--- src/rtl/c3lib_gf_clkmux_pkg.sv ---
// Shared types and limits for the glitch-free clock-mux switch controller.
package c3lib_gf_clkmux_pkg;

  localparam int SYNC_STAGES_MIN = 2;
  localparam int SYNC_STAGES_MAX = 4;

  typedef enum logic [2:0] {
    IDLE     = 3'd0,
    WAIT_OFF = 3'd1,
    WAIT_ON  = 3'd2,
    DONE     = 3'd3,
    ERR      = 3'd4
  } clkmux_state_t;

  // Keeps an out-of-range depth from building a useless or oversized synchronizer.
  function automatic int clamp_sync_stages(input int n);
    if (n < SYNC_STAGES_MIN) return SYNC_STAGES_MIN;
    if (n > SYNC_STAGES_MAX) return SYNC_STAGES_MAX;
    return n;
  endfunction

endpackage

--- src/rtl/c3lib_gf_clkmux_ctrl_bitsync.sv ---
// Multi-flop synchronizer (c3lib_bitsync) with synchronous reset to RESET_VAL.
module c3lib_bitsync #(
  parameter int                DWIDTH     = 1,
  parameter logic [DWIDTH-1:0] RESET_VAL  = '0,
  parameter int                SYNCSTAGES = 2
) (
  input  logic              clk,
  input  logic              rst,
  input  logic [DWIDTH-1:0] data_in,
  output logic [DWIDTH-1:0] data_out
);

  logic [SYNCSTAGES-1:0][DWIDTH-1:0] stage_reg;

  always_ff @(posedge clk) begin
    if (rst) begin
      stage_reg <= {SYNCSTAGES{RESET_VAL}};
    end else begin
      stage_reg <= {stage_reg[SYNCSTAGES-2:0], data_in};
    end
  end

  assign data_out = stage_reg[SYNCSTAGES-1];

endmodule

--- src/rtl/c3lib_gf_clkmux_ctrl.sv ---
// Switch controller for a glitch-free clock mux: drives the select and tracks the
// mux gate enables. Timeout/ERR logic is built only with C3LIB_GF_CLKMUX_CTRL_TIMEOUT_EN.
module c3lib_gf_clkmux_ctrl
  import c3lib_gf_clkmux_pkg::*;
#(
  parameter int   SYNC_STAGES = 2,
  parameter int   TIMEOUT_CYC = 1024,
  parameter logic RESET_SEL   = 1'b0
) (
  input  logic i_clk,
  input  logic i_rst,
  input  logic i_sw_req,
  input  logic i_sw_target,
  input  logic i_en_a_stat,
  input  logic i_en_b_stat,
  input  logic i_err_clr,
  output logic o_sel_clk,
  output logic o_busy,
  output logic o_sw_done,
  output logic o_sw_err
);

  localparam int SYNC_DEPTH = clamp_sync_stages(SYNC_STAGES);

  logic [1:0]    stat_async;
  logic [1:0]    stat_sync;
  clkmux_state_t state_reg, state_next;
  logic          sel_reg, sel_next;
  logic          old_off;
  logic          new_on;
  logic          timeout;

  // Bit 0 tracks clock A, bit 1 tracks clock B.
  assign stat_async = {i_en_b_stat, i_en_a_stat};

  generate
    for (genvar gi = 0; gi < 2; gi++) begin : g_sync
      c3lib_bitsync #(
        .DWIDTH    (1),
        .RESET_VAL (1'b0),
        .SYNCSTAGES(SYNC_DEPTH)
      ) u_sync (
        .clk     (i_clk),
        .rst     (i_rst),
        .data_in (stat_async[gi]),
        .data_out(stat_sync[gi])
      );
    end
  endgenerate

  // sel_reg already holds the new target while switching, so the old clock is the other one.
  assign old_off = sel_reg ? ~stat_sync[0] : ~stat_sync[1];
  assign new_on  = sel_reg ?  stat_sync[1] :  stat_sync[0];

  always_ff @(posedge i_clk) begin
    if (i_rst) begin
      state_reg <= IDLE;
      sel_reg   <= RESET_SEL;
    end else begin
      state_reg <= state_next;
      sel_reg   <= sel_next;
    end
  end

  always_comb begin
    state_next = state_reg;
    sel_next   = sel_reg;
    case (state_reg)
      IDLE: begin
        if (i_sw_req) begin
          if (i_sw_target != sel_reg) begin
            sel_next   = i_sw_target;
            state_next = WAIT_OFF;
          end else begin
            state_next = DONE;
          end
        end
      end
      WAIT_OFF: begin
        // A met exit condition wins over a simultaneous timeout.
        if (old_off) begin
          state_next = WAIT_ON;
        end else if (timeout) begin
          state_next = ERR;
        end
      end
      WAIT_ON: begin
        if (new_on) begin
          state_next = DONE;
        end else if (timeout) begin
          state_next = ERR;
        end
      end
      DONE: begin
        state_next = IDLE;
      end
      ERR: begin
        if (i_err_clr) begin
          state_next = IDLE;
        end
      end
      default: begin
        state_next = IDLE;
      end
    endcase
  end

`ifdef C3LIB_GF_CLKMUX_CTRL_TIMEOUT_EN
  localparam int               CNT_W    = $clog2(TIMEOUT_CYC);
  localparam logic [CNT_W-1:0] CNT_MAX  = CNT_W'(TIMEOUT_CYC - 1);
  // ERR is taken on the edge where the counter would reach TIMEOUT_CYC-1.
  localparam logic [CNT_W-1:0] CNT_TRIP = CNT_W'(TIMEOUT_CYC - 2);

  logic [CNT_W-1:0] cnt_reg, cnt_next;
  logic             cnt_clr;
  logic             cnt_inc;

  assign cnt_clr = (state_reg == IDLE) && (state_next == WAIT_OFF);
  assign cnt_inc = (state_reg == WAIT_OFF) || (state_reg == WAIT_ON);
  assign timeout = (cnt_reg == CNT_TRIP);

  always_comb begin
    cnt_next = cnt_reg;
    if (cnt_clr) begin
      cnt_next = '0;
    end else if (cnt_inc && (cnt_reg != CNT_MAX)) begin
      cnt_next = cnt_reg + CNT_W'(1);
    end
  end

  always_ff @(posedge i_clk) begin
    if (i_rst) begin
      cnt_reg <= '0;
    end else begin
      cnt_reg <= cnt_next;
    end
  end

  assign o_sw_err = (state_reg == ERR);
`else
  assign timeout  = 1'b0;
  assign o_sw_err = 1'b0;
`endif

  assign o_sel_clk = sel_reg;
  assign o_busy    = (state_reg != IDLE);
  assign o_sw_done = (state_reg == DONE);

endmodule

--- config.mk ---
export PLATFORM = ihp-sg13g2
export DESIGN_NAME = c3lib_gf_clkmux_ctrl
export DESIGN_NICKNAME = d
export VERILOG_FILES = /design/src/rtl/c3lib_gf_clkmux_pkg.sv /design/src/rtl/c3lib_gf_clkmux_ctrl_bitsync.sv /design/src/rtl/c3lib_gf_clkmux_ctrl.sv
export SDC_FILE = /design/constraint.sdc
export NUM_CORES = 1
export LEC_CHECK = 0
export ABC_CLOCK_PERIOD_IN_PS = 800
export BUFFER_PORTS_ARGS = -buffer_cell sg13g2_buf_4
export CAP_MARGIN = 20
export CORE_AREA = 20 20 83 86
export CTS_CLUSTER_DIAMETER = 30
export DETAILED_ROUTE_END_ITERATION = 7
export DIE_AREA = 0 0 103 106
export GPL_TIMING_DRIVEN = 0
export PLACE_DENSITY = 0.36
export SLEW_MARGIN = 20
export SYNTH_ARGS = -nofsm -noshare
export SYNTH_HDL_FRONTEND = slang
export SYNTH_SLANG_ARGS = --single-unit
--- constraint.sdc ---
create_clock -name i_clk -period 0.8 [get_ports i_clk]
set_input_delay 0 -clock i_clk [delete_from_list [all_inputs] [get_ports i_clk]]
set_output_delay 0 -clock i_clk [all_outputs]
set_load 0.005 [all_outputs]
==> run_results.csv, run 1 <==
group,metric,value,unit
status,status,"finished clean",
synth,yosysWarnings,1,
sta,skew,0.00148,ns
setup_path,reg2reg_from,"state_reg[0]$_SDFFE_PP0P_",
power,p_leak,186,nW
floorplanning,num_tap_cells,0,
clocking,clock_latency,0.15,ns
clocking,clockBufferDepth,2,
final_layout,fin_nets,65,
placed_design,place_congestion,0.481,
power,clockPowerShare,19.3,%
global_route,grt_use_total,1.45,%
clocking,root_buffer,"buf_2",
sta,rsz0062_at_grt,"false",
clocking,path_clk_slew,0.05,ns
setup_path,critPathLaunch,"state_reg[0]$_SDFFE_PP0P_",
synth,ys_top_cells_by_count,"7 x dfrbpq_1, 7 x nor2b_1, 4 x inv_1, 4 x o21ai_1",
worst_hold_path,worstHoldPathType,"in2reg",
drt,via_per_inst,4.35,
drt,antenna_left,0,
clocking,htree_num_levels,1,
placed_design,post_dp_cell_area,764,µm²
final_layout,fin_cells,57,
drt,metal2Wirelength,499,µm
power,p_sw,149,µW
sta,slew_violations,0,
setup_path,path_max_fanout,5,
setup_path,critPathKind,"reg2reg",
clocking,clock_sinks,7,
placed_design,io_buffer_count,8,
global_route,grt-ovfl-total,0,
global_route,grt_max_degree,9,
drt,drt_pass1_iterations,2,
global_route,grt_pass1_vias,267,
power,max-vdd-ir-drop,2.31,mV
drt,top_layer,"Metal3",
power,power_density,960,mW/mm²
final_layout,drive_gt1_share,24.6,%
sta,slew_headroom,94.5,%
floorplanning,num_io_pins,11,
final_layout,area_delta_synth_final,40.5,%
clocking,cts-buffers-inserted,3,
final_layout,design_area,849,µm²
drt,remaining_drc_errors,0,
drt,num_vias,248,
setup_path,end_kind,"register",
run,drv_cap,0,
floorplanning,die_area,0.0109,mm²
placed_design,dp_hpwl,744,µm
worst_hold_path,min_from,"i_sw_target",
power,p_int,666,µW
sta,maxClockFrequency,1.36,GHz
floorplanning,num_rows,16,
synth,ys_ff_latch,7,
drt,totalWireLength,931,µm
sta,setup-tns-final,0,ns
clocking,cts_tree,"done",
final_layout,n_antenna_cell,0,
synth,ys_types,16,
floorplanning,die_w,103,µm
sta,final_hold_viol_count,0,
sta,min_period,0.737,ns
global_route,antenna_found_initial,0,
placed_design,post-place-cells,50,
power,power_frac_comb,14.8,%
power,total_power,815,µW
synth,synth_largest_area_cell,"dfrbpq_1",
drt,drt-initial-drc-count,25,
synth,ys_top_cells_by_area,"dfrbpq_1 57%, nor2b_1 11%, o21ai_1 6.0%",
sta,finalSetupViolCount,0,
synth,synth_top_cell_area_share,56.8,%
power,pwr-share-seq,65.8,%
setup_path,startpoint_type,"register",
synth,netlist_area,604,µm²
drt,wl_metal3,431,µm
sta,drv_fanout,0,
synth,syn_inst,36,
floorplanning,die_h,106,µm
power,p_sw_share,18.3,%
synth,synth_seq_area_share,56.8,%
sta,max_slew.worst_pin.slew,0.139,ns
global_route,grt_pass1_wl,1580,µm
drt,wl_metal4,0,µm
floorplanning,start_util,16.0,%
drt,post_drt_wl_per_cell,16.3,µm
floorplanning,core_area,0.00377,mm²
synth,syn_area_per_cell,16.8,µm²
sta,fin_crit_sh,92.1,%
clocking,postCtsSetupBuffers,0,
setup_path,arrival,0.77,ns
setup_path,crit_required,0.83,ns
synth,synth_flop_cell,"dfrbpq_1",
final timing paths:
path,to,slack [ns],cells past startpoint
setup reg to reg,state_reg[0]$_SDFFE_PP0P_,0.06,3
hold / removal,o_sel_clk$_SDFFE_PP0P_,0.03,3
setup / recovery,state_reg[0]$_SDFFE_PP0P_,0.06,3
hold reg to reg,g_sync[1].u_sync.data_out$_SDFF_PP0_,0.26,1
cell families after synthesis:
kind of cell,synth area share (%)
AND/OR/NAND/NOR,19.8
AO/OA/AOI/OAI,13.8
flip-flops,56.8
buffers and inverters,4.80
other,2.40
XOR/XNOR,2.40
area by class of cell:
class                           count  area [µm²]
Buffer                              1        7.26
Clock buffer                        3        27.2
Clock inverter                      1        5.44
Fill cell                         269        2920
Inverter                            4        21.8
Multi-Input combinational cell     22         218
Sequential cell                     7         347
Tie cell                            8        58.1
Timing Repair Buffer               11         165
power groups by stage:
stage / clock [mW] / sequential [mW] / combinational (mW)
finish: 0.158 / 0.537 / 0.121
global route: 0.183 / 0.541 / 0.139
CTS: 0.170 / 0.533 / 0.122
detailed placement: 0 / 0.540 / 0.113
global placement: 0 / 0.541 / 0.114
floorplan: 0 / 0.533 / 0.0633
through the flow:
step	hold slack (ns)	util, %	worst slack (ns)
5_1_grt	0.0443	22.5	0.000345
2_1_floorplan	0.0527	-	0.125
3_3_place_gp	0.153	20.2	0.0550
3_5_place_dp	0.154	20.2	0.0641
6_report	0.0304	22.5	0.0630
4_1_cts	0.0262	22.4	0.0444
critical path: stages, from the launching register on:
cell      delay, ns
dfrbpq_1       0.24
nor2_2         0.08
a221oi_1       0.17
and3_1         0.14
what timing repair did:
item                       CTS  global route
gates resized for setup      0             2
setup endpoints to repair    0             2
hold buffers                 3             0
hold endpoints to repair     5             0
cell usage in the layout (no fill, tap or decap), types with 2 or more instances in the layout:
cell           Yosys  routed
buf_4              0       8
nor2b_1            7       7
tiehi              1       7
inv_1              4       5
dfrbpq_1           7       5
o21ai_1            4       4
buf_2              0       3
dlygate4sd3_1      0       3
a21oi_1            2       2
a221oi_1           2       2
dfrbpq_2           0       2
layer usage:
layer / GRT usage, % / vias to the layer above
Metal1: - / 158
Metal2: 3.49 / 90
Metal3: 2.47 / 0
Metal4: 0 / 0
Metal5: 0 / -
(Power assumes the default switching activity.)
==> run 2, diff against run 1 <==
--- a/config.mk
+++ b/config.mk
@@ -14,6 +14,7 @@
 export DIE_AREA = 0 0 103 106
 export GPL_TIMING_DRIVEN = 0
 export PLACE_DENSITY = 0.36
+export REMOVE_ABC_BUFFERS = 1
 export SLEW_MARGIN = 20
 export SYNTH_ARGS = -nofsm -noshare
 export SYNTH_HDL_FRONTEND = slang
==> run 2 against run 1 <==
Count of clock-buffer cells in the layout did not move. Combinational power barely moved. Sequential cell count did not move. Die area did not move. Clock skew rose by 0.0025 ns. Largest power group unchanged. Via count fell by 2.8%. Routed wire length rose by 5.4%. Global-route usage barely moved. Largest cell class unchanged. Highest routed layer unchanged. Register-to-register slack barely moved. Critical path depth did not move. Sequential share of layout area rose by 0.22 points.
==> run_results.csv, run 2 (synthesis results as in run 1) <==
group,metric,value,unit
clocking,clock_sinks,7,
sta,drv_fanout,0,
power,power_frac_comb,14.7,%
global_route,grt_pass1_wl,1570,µm
power,p_sw_share,18.5,%
placed_design,post-place-cells,49,
drt,post_drt_wl_per_cell,17.5,µm
drt,remaining_drc_errors,0,
worst_hold_path,worstHoldPathType,"in2reg",
power,total_power,813,µW
power,pwr-share-seq,65.6,%
sta,skew,0.00403,ns
sta,final_hold_viol_count,0,
power,p_sw,150,µW
power,power_density,968,mW/mm²
run,drv_cap,0,
clocking,clock_latency,0.15,ns
status,status,"finished clean",
final_layout,n_antenna_cell,0,
sta,finalSetupViolCount,0,
final_layout,mostFrequentLayoutCell,"buf_4",
floorplanning,num_tap_cells,0,
placed_design,io_buffer_count,8,
clocking,path_clk_slew,0.05,ns
clocking,htree_num_levels,1,
setup_path,startpoint_type,"register",
sta,rsz0062_at_grt,"false",
global_route,grt_use_total,1.46,%
setup_path,critPathKind,"reg2reg",
final_layout,regArea,345,µm²
floorplanning,num_io_pins,11,
sta,slew_headroom,93.9,%
drt,antenna_left,0,
clocking,root_buffer,"buf_2",
final_layout,area_delta_synth_final,39.0,%
final_layout,fillCellCount,269,
drt,drt-initial-drc-count,15,
global_route,grt_max_degree,9,
power,p_leak,186,nW
floorplanning,num_rows,16,
drt,num_vias,241,
setup_path,crit_required,0.83,ns
global_route,antenna_found_initial,0,
sta,fin_crit_sh,94.0,%
sta,setup-tns-final,0,ns
setup_path,path_max_fanout,6,
drt,totalWireLength,981,µm
final_layout,drive_gt1_share,23.2,%
placed_design,place_congestion,0.489,
drt,drt_pass1_iterations,2,
drt,via_per_inst,4.30,
final_layout,multi_input_area,218,µm²
final_layout,fin_nets,64,
power,p_int,663,µW
clocking,clockBufferDepth,2,
setup_path,arrival,0.78,ns
floorplanning,start_util,16.0,%
drt,wl_metal4,0,µm
sta,min_period,0.752,ns
floorplanning,die_h,106,µm
final_layout,layout_common_cells,"8 x buf_4, 7 x nor2b_1, 7 x tiehi, 6 x dfrbpq_1, 5 x inv_1",
global_route,grt_pass1_vias,244,
sta,maxClockFrequency,1.33,GHz
sta,slew_violations,0,
drt,metal2Wirelength,577,µm
final_layout,fin_cells,56,
floorplanning,core_area,0.00377,mm²
power,clockPowerShare,19.7,%
drt,wl_metal3,404,µm
floorplanning,die_w,103,µm
clocking,cts_tree,"done",
sta,max_slew.worst_pin.slew,0.152,ns
power,max-vdd-ir-drop,2.63,mV
floorplanning,die_area,0.0109,mm²
setup_path,end_kind,"register",
placed_design,dp_hpwl,756,µm
clocking,cts-buffers-inserted,3,
global_route,grt-ovfl-total,0,
-- run 2: per-layer routing --
metal | vias up | GRT usage [%] | part of all wire (%)
Metal1 | 154 | - | -
Metal2 | 87 | 3.68 | 59
Metal3 | 0 | 2.37 | 41
Metal4 | 0 | 0 | 0
Metal5 | - | 0 | 0
-- run 2: area by class of cell --
class | instances | share of cell area, %
inverters | 4 | 2.59
clock inverters | 1 | 0.648
multi-input cells | 22 | 25.9
repair buffers | 11 | 19.7
clock buffers | 3 | 3.24
tie cells | 8 | 6.91
flip-flops and latches | 7 | 41.0
-- run 2: per-stage QoR --
stage	hold slack (ns)	utilization [%]	setup slack (ns)	cell area (µm²)
floorplan	0.0527	-	0.125	640
global placement	0.153	20.0	0.0616	757
detailed placement	0.154	20.0	0.0577	757
CTS	0.0208	22.2	0.0396	838
global route	0.0378	22.3	0.00167	840
finish	0.0235	22.3	0.0483	840
-- run 2: path summary, 6_finish.rpt --
path / start / to / slack (ns) / depth (start not counted)
min reg2reg: g_sync[1].u_sync.stage_reg[0]$_SDFF_PP0_ / g_sync[1].u_sync.data_out$_SDFF_PP0_ / 0.26 / 1
min: i_sw_target / o_sel_clk$_SDFFE_PP0P_ / 0.02 / 3
max reg2reg: state_reg[1]$_SDFFE_PP0P_ / state_reg[0]$_SDFFE_PP0P_ / 0.05 / 3
max: state_reg[1]$_SDFFE_PP0P_ / state_reg[0]$_SDFFE_PP0P_ / 0.05 / 3
-- run 2: power by group through the flow --
stage | Combinational (mW) | Sequential [mW] | Clock, mW
final | 0.120 | 0.533 | 0.160
after global routing | 0.134 | 0.537 | 0.189
after CTS | 0.122 | 0.533 | 0.169
after detailed placement | 0.113 | 0.539 | 0
after global placement | 0.112 | 0.540 | 0
after floorplan | 0.0624 | 0.533 | 0
-- run 2: worst max-delay path, stage by stage, from the launching register on --
cell      delay (ns)
dfrbpq_1        0.24
nor2_2          0.07
a221oi_1        0.18
and3_1          0.14
-- run 2: repair_timing --
action                                 4_1_cts  5_1_grt
hold buffers                                 3        0
setup endpoints to repair                    0        1
setup buffers                                0        0
resized for setup                            0        1
endpoints found under the hold margin        5        0
==> run 3, diff against run 2 <==
--- a/config.mk
+++ b/config.mk
@@ -8,12 +8,15 @@
 export ABC_CLOCK_PERIOD_IN_PS = 800
 export BUFFER_PORTS_ARGS = -buffer_cell sg13g2_buf_4
 export CAP_MARGIN = 20
+export CELL_PAD_IN_SITES_DETAIL_PLACEMENT = 1
+export CELL_PAD_IN_SITES_GLOBAL_PLACEMENT = 1
 export CORE_AREA = 20 20 83 86
 export CTS_CLUSTER_DIAMETER = 30
+export CTS_CLUSTER_SIZE = 7
 export DETAILED_ROUTE_END_ITERATION = 7
 export DIE_AREA = 0 0 103 106
 export GPL_TIMING_DRIVEN = 0
-export PLACE_DENSITY = 0.36
+export PLACE_DENSITY = 0.42
 export REMOVE_ABC_BUFFERS = 1
 export SLEW_MARGIN = 20
 export SYNTH_ARGS = -nofsm -noshare
==> constraint.sdc (replaced) <==
create_clock -name i_clk -period 0.8 [get_ports i_clk]
set_input_delay 0.16 -clock i_clk [delete_from_list [all_inputs] [get_ports i_clk]]
set_output_delay 0.16 -clock i_clk [all_outputs]
set_load 0.005 [all_outputs]
==> run 3 against run 2 <==
Utilization is 0.43 points lower. Register-to-register slack hardly changed. Die area stayed put. Largest cell class unchanged. Design area decreased by 1.9%. Fmax up 1.2%. Clock power about the same. Hold slack improved by 0.13 ns. Sequential power is essentially flat.
==> run_results.csv, run 3 (synthesis results as in run 1) <==
group,metric,value,unit
status,status,"finished clean",
run,drv_cap,0,
global_route,grt_pass1_wl,1860,µm
placed_design,post-place-cells,49,
floorplanning,num_tap_cells,0,
sta,finalSetupViolCount,0,
sta,skew,0.00412,ns
final_layout,n_antenna_cell,0,
sta,slew_violations,0,
drt,post_drt_wl_per_cell,20.8,µm
placed_design,post_dp_cell_area,757,µm²
global_route,grt_pass1_vias,290,
final_layout,area_delta_synth_final,36.3,%
placed_design,dp_hpwl,852,µm
setup_path,end_kind,"register",
sta,setup-tns-final,0,ns
setup_path,critPathKind,"reg2reg",
floorplanning,num_rows,16,
final_layout,design_area,824,µm²
setup_path,crit_path_max_incr_delay,0.24,ns
drt,drt-initial-drc-count,7,
clocking,clock_sinks,7,
sta,maxClockFrequency,1.35,GHz
sta,fin_crit_sh,92.8,%
final_layout,fillCellCount,293,
setup_path,slowest_stage,"dfrbpq_2",
final_layout,layout_common_cells,"8 x buf_4, 7 x nor2b_1, 7 x tiehi, 5 x inv_1",
floorplanning,die_h,106,µm
power,max-vdd-ir-drop,3.72,mV
final_layout,fin_nets,65,
clocking,htree_num_levels,1,
clocking,cts-buffers-inserted,3,
clocking,path_clk_slew,0.05,ns
final_layout,fin_cells,57,
clocking,hold_buffers,0,
global_route,grt-ovfl-total,0,
placed_design,io_buffer_count,8,
floorplanning,die_area,0.0109,mm²
drt,remaining_drc_errors,0,
setup_path,crit_buf_inv,0,
worst_hold_path,worstHoldPathType,"in2reg",
setup_path,arrival,0.74,ns
drt,drt_pass1_iterations,2,
sta,slew_headroom,94.4,%
setup_path,startpoint_type,"register",
setup_path,critPathTopFamily,"flip-flops",
global_route,grt_max_degree,9,
drt,num_vias,260,
global_route,antenna_found_initial,0,
sta,min_period,0.743,ns
drt,via_per_inst,4.56,
setup_path,crit_path_cell_trace,"xnor2_1 > nand2_1 > a221oi_1",
clocking,clock_latency,0.15,ns
drt,antenna_left,0,
floorplanning,core_area,0.00377,mm²
sta,final_hold_viol_count,0,
sta,max_slew.worst_pin.slew,0.141,ns
sta,drv_fanout,0,
clocking,root_buffer,"buf_2",
clocking,cts_tree,"done",
floorplanning,start_util,16.0,%
power,total_power,832,µW
drt,totalWireLength,1190,µm
power,p_leak,181,nW
final_layout,mostFrequentLayoutCell,"buf_4",
setup_path,crit_required,0.80,ns
final_layout,drive_gt1_share,26.3,%
setup_path,path_max_fanout,8,
floorplanning,num_io_pins,11,
placed_design,place_congestion,0.483,
clocking,clockBufferDepth,2,
power,power_density,1010,mW/mm²
floorplanning,die_w,103,µm
global_route,grt_use_total,1.77,%
-- run 3: report_power, final --
group / internal [mW] / switching, mW / total [mW]
combinational: 0.0783 / 0.0565 / 0.135
sequential: 0.514 / 0.0208 / 0.535
clock: 0.0779 / 0.0845 / 0.163
-- run 3: final timing paths --
path,endpoint,cells past startpoint,start,slack [ns]
max,state_reg[1]$_SDFFE_PP0P_,3,o_sel_clk$_SDFFE_PP0P_,0.06
max reg2reg,state_reg[1]$_SDFFE_PP0P_,3,o_sel_clk$_SDFFE_PP0P_,0.06
min,g_sync[0].u_sync.stage_reg[0]$_SDFF_PP0_,2,i_en_a_stat,0.15
min reg2reg,g_sync[1].u_sync.data_out$_SDFF_PP0_,1,g_sync[1].u_sync.stage_reg[0]$_SDFF_PP0_,0.26
-- run 3: per-stage QoR --
| stage | hold WS [ns] | util [%] | worst slack [ns] |
|---|---|---|---|
| after floorplan | 0.213 | - | 0.125 |
| after global placement | 0.248 | 20.0 | 0.0393 |
| after detailed placement | 0.251 | 20.0 | 0.0539 |
| after CTS | 0.143 | 21.1 | 0.0112 |
| after global routing | 0.137 | 21.8 | -0.00442 |
| final | 0.152 | 21.8 | 0.0572 |
-- run 3: what timing repair did --
action                     4_1_cts  5_1_grt
resized for setup                3        0
pin swaps                        0        1
setup buffers                    0        4
setup endpoints to repair        2        1
-- run 3: per-layer routing --
metal	GRT usage, %	vias to the layer above	routed length [µm]
Metal3	3.13	0	493
Metal2	4.09	104	695
Metal4	0	0	0
Metal1	-	156	-
Metal5	0	-	0
-- run 3: layout make-up --
cell class / instances / area, µm² / share of cell area, %
clock buffers: 3 / 27.2 / 3.30
clock inverters: 1 / 5.44 / 0.661
inverters: 4 / 21.8 / 2.64
multi-input cells: 22 / 218 / 26.4
flip-flops and latches: 7 / 348 / 42.3
tie cells: 8 / 58.1 / 7.05
repair buffers: 12 / 145 / 17.6
